**config.mk**
```make
export PLATFORM = asap7
export DESIGN_NAME = flopr_pipe
export DESIGN_NICKNAME = d
export VERILOG_FILES = /design/src/rtl/flopr_pipe.sv
export SDC_FILE = /design/constraint.sdc
export NUM_CORES = 1
export LEC_CHECK = 0
export BUFFER_PORTS_ARGS = -buffer_cell BUFx4_ASAP7_75t_R
export CAP_MARGIN = 10
export CELL_PAD_IN_SITES_DETAIL_PLACEMENT = 2
export CELL_PAD_IN_SITES_GLOBAL_PLACEMENT = 2
export CORE_UTILIZATION = 40
export CORNER = TC
export DETAILED_ROUTE_END_ITERATION = 7
export PLACE_DENSITY = 0.87
export SYNTH_ARGS = -nofsm -noshare
export SYNTH_HDL_FRONTEND = slang
export SYNTH_SLANG_ARGS = --single-unit
```
**constraint.sdc**
```tcl
# times in ps, capacitances in fF
create_clock -name clk -period 315 [get_ports clk]
set_input_delay 47.25 -clock clk [delete_from_list [all_inputs] [get_ports clk]]
set_output_delay 47.25 -clock clk [all_outputs]
set_load 2 [all_outputs]
```
**src/rtl/flopr_pipe.sv**
```systemverilog
// flopr_pipe: parametrised resettable register pipeline with valid/ready flow
// control and bubble collapsing. Each stage holds one word plus a valid bit.
// Optional feature macro: FLOPR_PIPE_OCC_EN adds a registered occupancy port.
module flopr_pipe #(
    parameter int unsigned W         = 8,
    parameter int unsigned DEPTH     = 3,
    parameter logic [W-1:0] RESET_VAL = '0
) (
    input  logic         clk,
    input  logic         reset,
    input  logic         flush,
    input  logic         in_valid,
    output logic         in_ready,
    input  logic [W-1:0] in_data,
    output logic         out_valid,
    input  logic         out_ready,
`ifdef FLOPR_PIPE_OCC_EN
    output logic [$clog2(DEPTH+1)-1:0] occupancy,
`endif
    output logic [W-1:0] out_data
);

    localparam int unsigned OCC_W = $clog2(DEPTH + 1);

    // A zero-depth pipeline has no output register to drive from.
    if (DEPTH < 1) begin : g_depth_check
        $error("flopr_pipe: DEPTH must be >= 1");
    end

    logic [DEPTH-1:0] v_q;
    logic [DEPTH-1:0] v_d;
    logic [DEPTH-1:0] adv_c;
    logic [W-1:0]     d_q [DEPTH];
    logic [W-1:0]     d_d [DEPTH];

    // Advance chain: a stage may load when it is empty or its successor moves.
    always_comb begin
        adv_c = '0;
        adv_c[DEPTH-1] = ~v_q[DEPTH-1] | out_ready;
        for (int i = int'(DEPTH) - 2; i >= 0; i--) begin
            adv_c[i] = ~v_q[i] | adv_c[i+1];
        end
    end

    assign in_ready  = adv_c[0] & ~flush;
    assign out_valid = v_q[DEPTH-1];
    assign out_data  = d_q[DEPTH-1];

    // Next-state: shift advancing stages, keep data on bubbles, clear valids on flush.
    always_comb begin
        v_d = v_q;
        d_d = d_q;
        if (adv_c[0]) begin
            v_d[0] = in_valid;
            if (in_valid) begin
                d_d[0] = in_data;
            end
        end
        for (int i = 1; i < int'(DEPTH); i++) begin
            if (adv_c[i]) begin
                v_d[i] = v_q[i-1];
                if (v_q[i-1]) begin
                    d_d[i] = d_q[i-1];
                end
            end
        end
        if (flush) begin
            v_d = '0;
            d_d = d_q;
        end
    end

    // Stage registers; reset discards all in-flight words immediately.
    always_ff @(posedge clk or posedge reset) begin
        if (reset) begin
            v_q <= '0;
            for (int i = 0; i < int'(DEPTH); i++) begin
                d_q[i] <= RESET_VAL;
            end
        end else begin
            v_q <= v_d;
            for (int i = 0; i < int'(DEPTH); i++) begin
                d_q[i] <= d_d[i];
            end
        end
    end

`ifdef FLOPR_PIPE_OCC_EN
    logic [OCC_W-1:0] occ_q;
    logic [OCC_W-1:0] occ_d;
    logic             in_fire_c;
    logic             out_fire_c;

    assign in_fire_c  = in_valid & in_ready;
    assign out_fire_c = out_valid & out_ready;
    assign occupancy  = occ_q;

    // Occupancy tracks handshakes; both or neither leave it unchanged.
    always_comb begin
        occ_d = occ_q;
        if (flush) begin
            occ_d = '0;
        end else if (in_fire_c && !out_fire_c) begin
            occ_d = occ_q + OCC_W'(1);
        end else if (!in_fire_c && out_fire_c) begin
            occ_d = occ_q - OCC_W'(1);
        end
    end

    // Occupancy counter register.
    always_ff @(posedge clk or posedge reset) begin
        if (reset) begin
            occ_q <= '0;
        end else begin
            occ_q <= occ_d;
        end
    end

    // Counter must always agree with the number of valid stages.
    occ_matches_valids: assert property (@(posedge clk) disable iff (reset)
        occ_q == OCC_W'($countones(v_q)));
`endif

endmodule

```
==> metrics.txt <==
status complete, no violations; CTS tree built; worst skew pair latency 51 ps; CTS max path bufs 2; share of the synthesized area in the top cell type 54.1%; die footprint 78.8 sq um; share of cells above drive strength 1 26.5%; antenna viol nets, final 0; vias per cell 5.33; period utilization 97.2%; global placer's final weighted congestion 0.477; Area contributors post-synth DFFASRHQNx1, AOI21x1, AND3x1; syn avg cell area 0.156 sq um; # rows 25; r2r endpoint d_q[22]; Area Overhead vs Synth 22.8%; setup TNS 0 ps; post-synthesis sequential area ratio 54.1%; CORE AREA 45.9 sq um; root buffer cell BUFx2; Unique masters post-synth 19; hold path start flush; DP HPWL 247 um; cells resized by post-CTS repair 0; final setup fails 0; PD cells 9930 nW/um^2; final hold violations 0; Buffers on Ports 22; # IOs 23; Syn Inst Count 121; Worst R2R Path Depth 3; Max Cap Viol 0; clock-pin slew on the worst setup and hold paths 43 ps; CP Launch Type flop; Peak VDD IR 2.13 mV; Ys Warns 1; CP Class reg -> out; HP Class in -> reg; All-Layer GR Usage 5.36%; r2r setup slk 99 ps; Die X 8.88 um; Leakage 15.8 nW; commonest cells after routing, fill and taps aside AOI21x1, DFFASRHQNx1, TIEHIx1, BUFx4, INVx1; largest net degree at the start of global routing 28; hold worst-path end v_q[0]; Initial DRC Count 11; nets@finish 176; Antenna diodes 0; per-cell routed wire length 1.42 um; RSZ-0062 raised after global routing no; number of synthesized register bits 27; cell taking the most area after synthesis DFFASRHQNx1; Initial Utilization 41.2%; DRC 0; first-pass GRT wire length 538 um; Critical Path RT 268 ps; Overflow after GRT 0; Clock Sinks 27; drt first pass iters 2; number of buffers created by CTS 3; Reg-to-Reg Start v_q[0]; worst-case clock skew 4.70 ps; Final Routed Wirelength 301 um; fin crit period 306 ps; Post-Synthesis Cell Area 18.9 sq um; routed via count 1,130; Post-CTS Hold Buffers 0; CP Data Arrival Time 259 ps; Max FO, Critical Path 11; Worst-Margin Slew 223 ps; fin util 50.6%; Worst Setup End Kind output pin; CTS HTree Levels 1; Max Freq 3.27 GHz; Die Ht 8.88 um; Power, Total 0.231 mW; Pins Over Slew Limit 0; vias in the first global route 1,193; Post-CTS Setup Bufs 0; Slew headroom 30.3%; Hold Path Cell Cnt 2
==> power breakdown <==
| group | switching, mW | internal [mW] | total [mW] | leakage, nW |
|---|---|---|---|---|
| clock | 0.0293 | 0.0232 | 0.0525 | 0.512 |
| sequential | 0.0139 | 0.113 | 0.127 | 5.13 |
| combinational | 0.0248 | 0.0263 | 0.0511 | 10.1 |
==> registers in the layout, summed over array words and instances (netlist names) <==
| register | count |
|---|---|
| d_q | 16 |
| out_data | 8 |
| v_q | 3 |
==> synth_stat cells <==
| cell | number |
|---|---|
| OR3x1 | 1 |
| BUFx3 | 1 |
| AND3x1 | 16 |
| BUFx2 | 9 |
| OR4x2 | 1 |
| BUFx4f | 1 |
| INVx2 | 1 |
| INVx1 | 19 |
| NAND3x2 | 1 |
| AND4x2 | 8 |
| BUFx5 | 1 |
| AOI21x1 | 27 |
| TIEHIx1 | 1 |
| OR2x2 | 1 |
| NOR2x1 | 2 |
| AND2x2 | 1 |
| DFFASRHQNx1 | 27 |
| NAND2x2 | 2 |
| BUFx6f | 1 |
==> worst max-delay path, stage by stage (launching register included) <==
cell         delay [ps]
DFFASRHQNx1          79
OR4x2                70
AND2x2               31
BUFx4                26
==> logic make-up after synthesis <==
group	count (synthesis)	synth area share [%]
other cells	1	0.231
flops	27	54.1
buf+inv	33	10.6
simple gates	33	18.4
compound gates	27	16.7
==> layer usage <==
| layer | track usage (%) | up-vias | wire length (um) |
|---|---|---|---|
| M1 | - | 445 | - |
| M2 | 10.4 | 638 | 112 |
| M3 | 11.7 | 38 | 159 |
| M4 | 1.80 | 9 | 19 |
| M5 | 2.10 | 0 | 9 |
| M6 | 0 | 0 | 0 |
| M7 | 0 | - | 0 |
==> through the flow <==
stage	cell area [sq um]	hold slack [ps]	setup slack, ps	cells
floorplan	20.0	55.2	95.8	147
global placement	22.6	57.0	72.2	206
detailed placement	22.6	57.6	69.4	206
CTS	23.1	7.40	4.53	210
global route	23.2	5.96	1.10	212
finish	23.2	8.23	8.88	212
==> worst max path at each step <==
stage	cells past startpoint	startpoint	to	slack (ps)
final	3	v_q[0]	in_ready	9
after floorplan	3	v_q[1]	in_ready	96
after global placement	3	v_q[1]	in_ready	72
after CTS	3	v_q[1]	in_ready	5
after global routing	3	v_q[0]	in_ready	1
after detailed placement	3	v_q[1]	in_ready	69
==> area by class of cell <==
class	count	area, sq um
flip-flops and latches	27	10.2
multi-input cells	60	6.62
well taps	50	1.46
clock buffers	4	0.423
inverters	20	0.889
fillers	289	22.7
repair buffers	24	2.42
tie cells	27	1.18
Note: power is estimated with default switching activity, not from simulation.
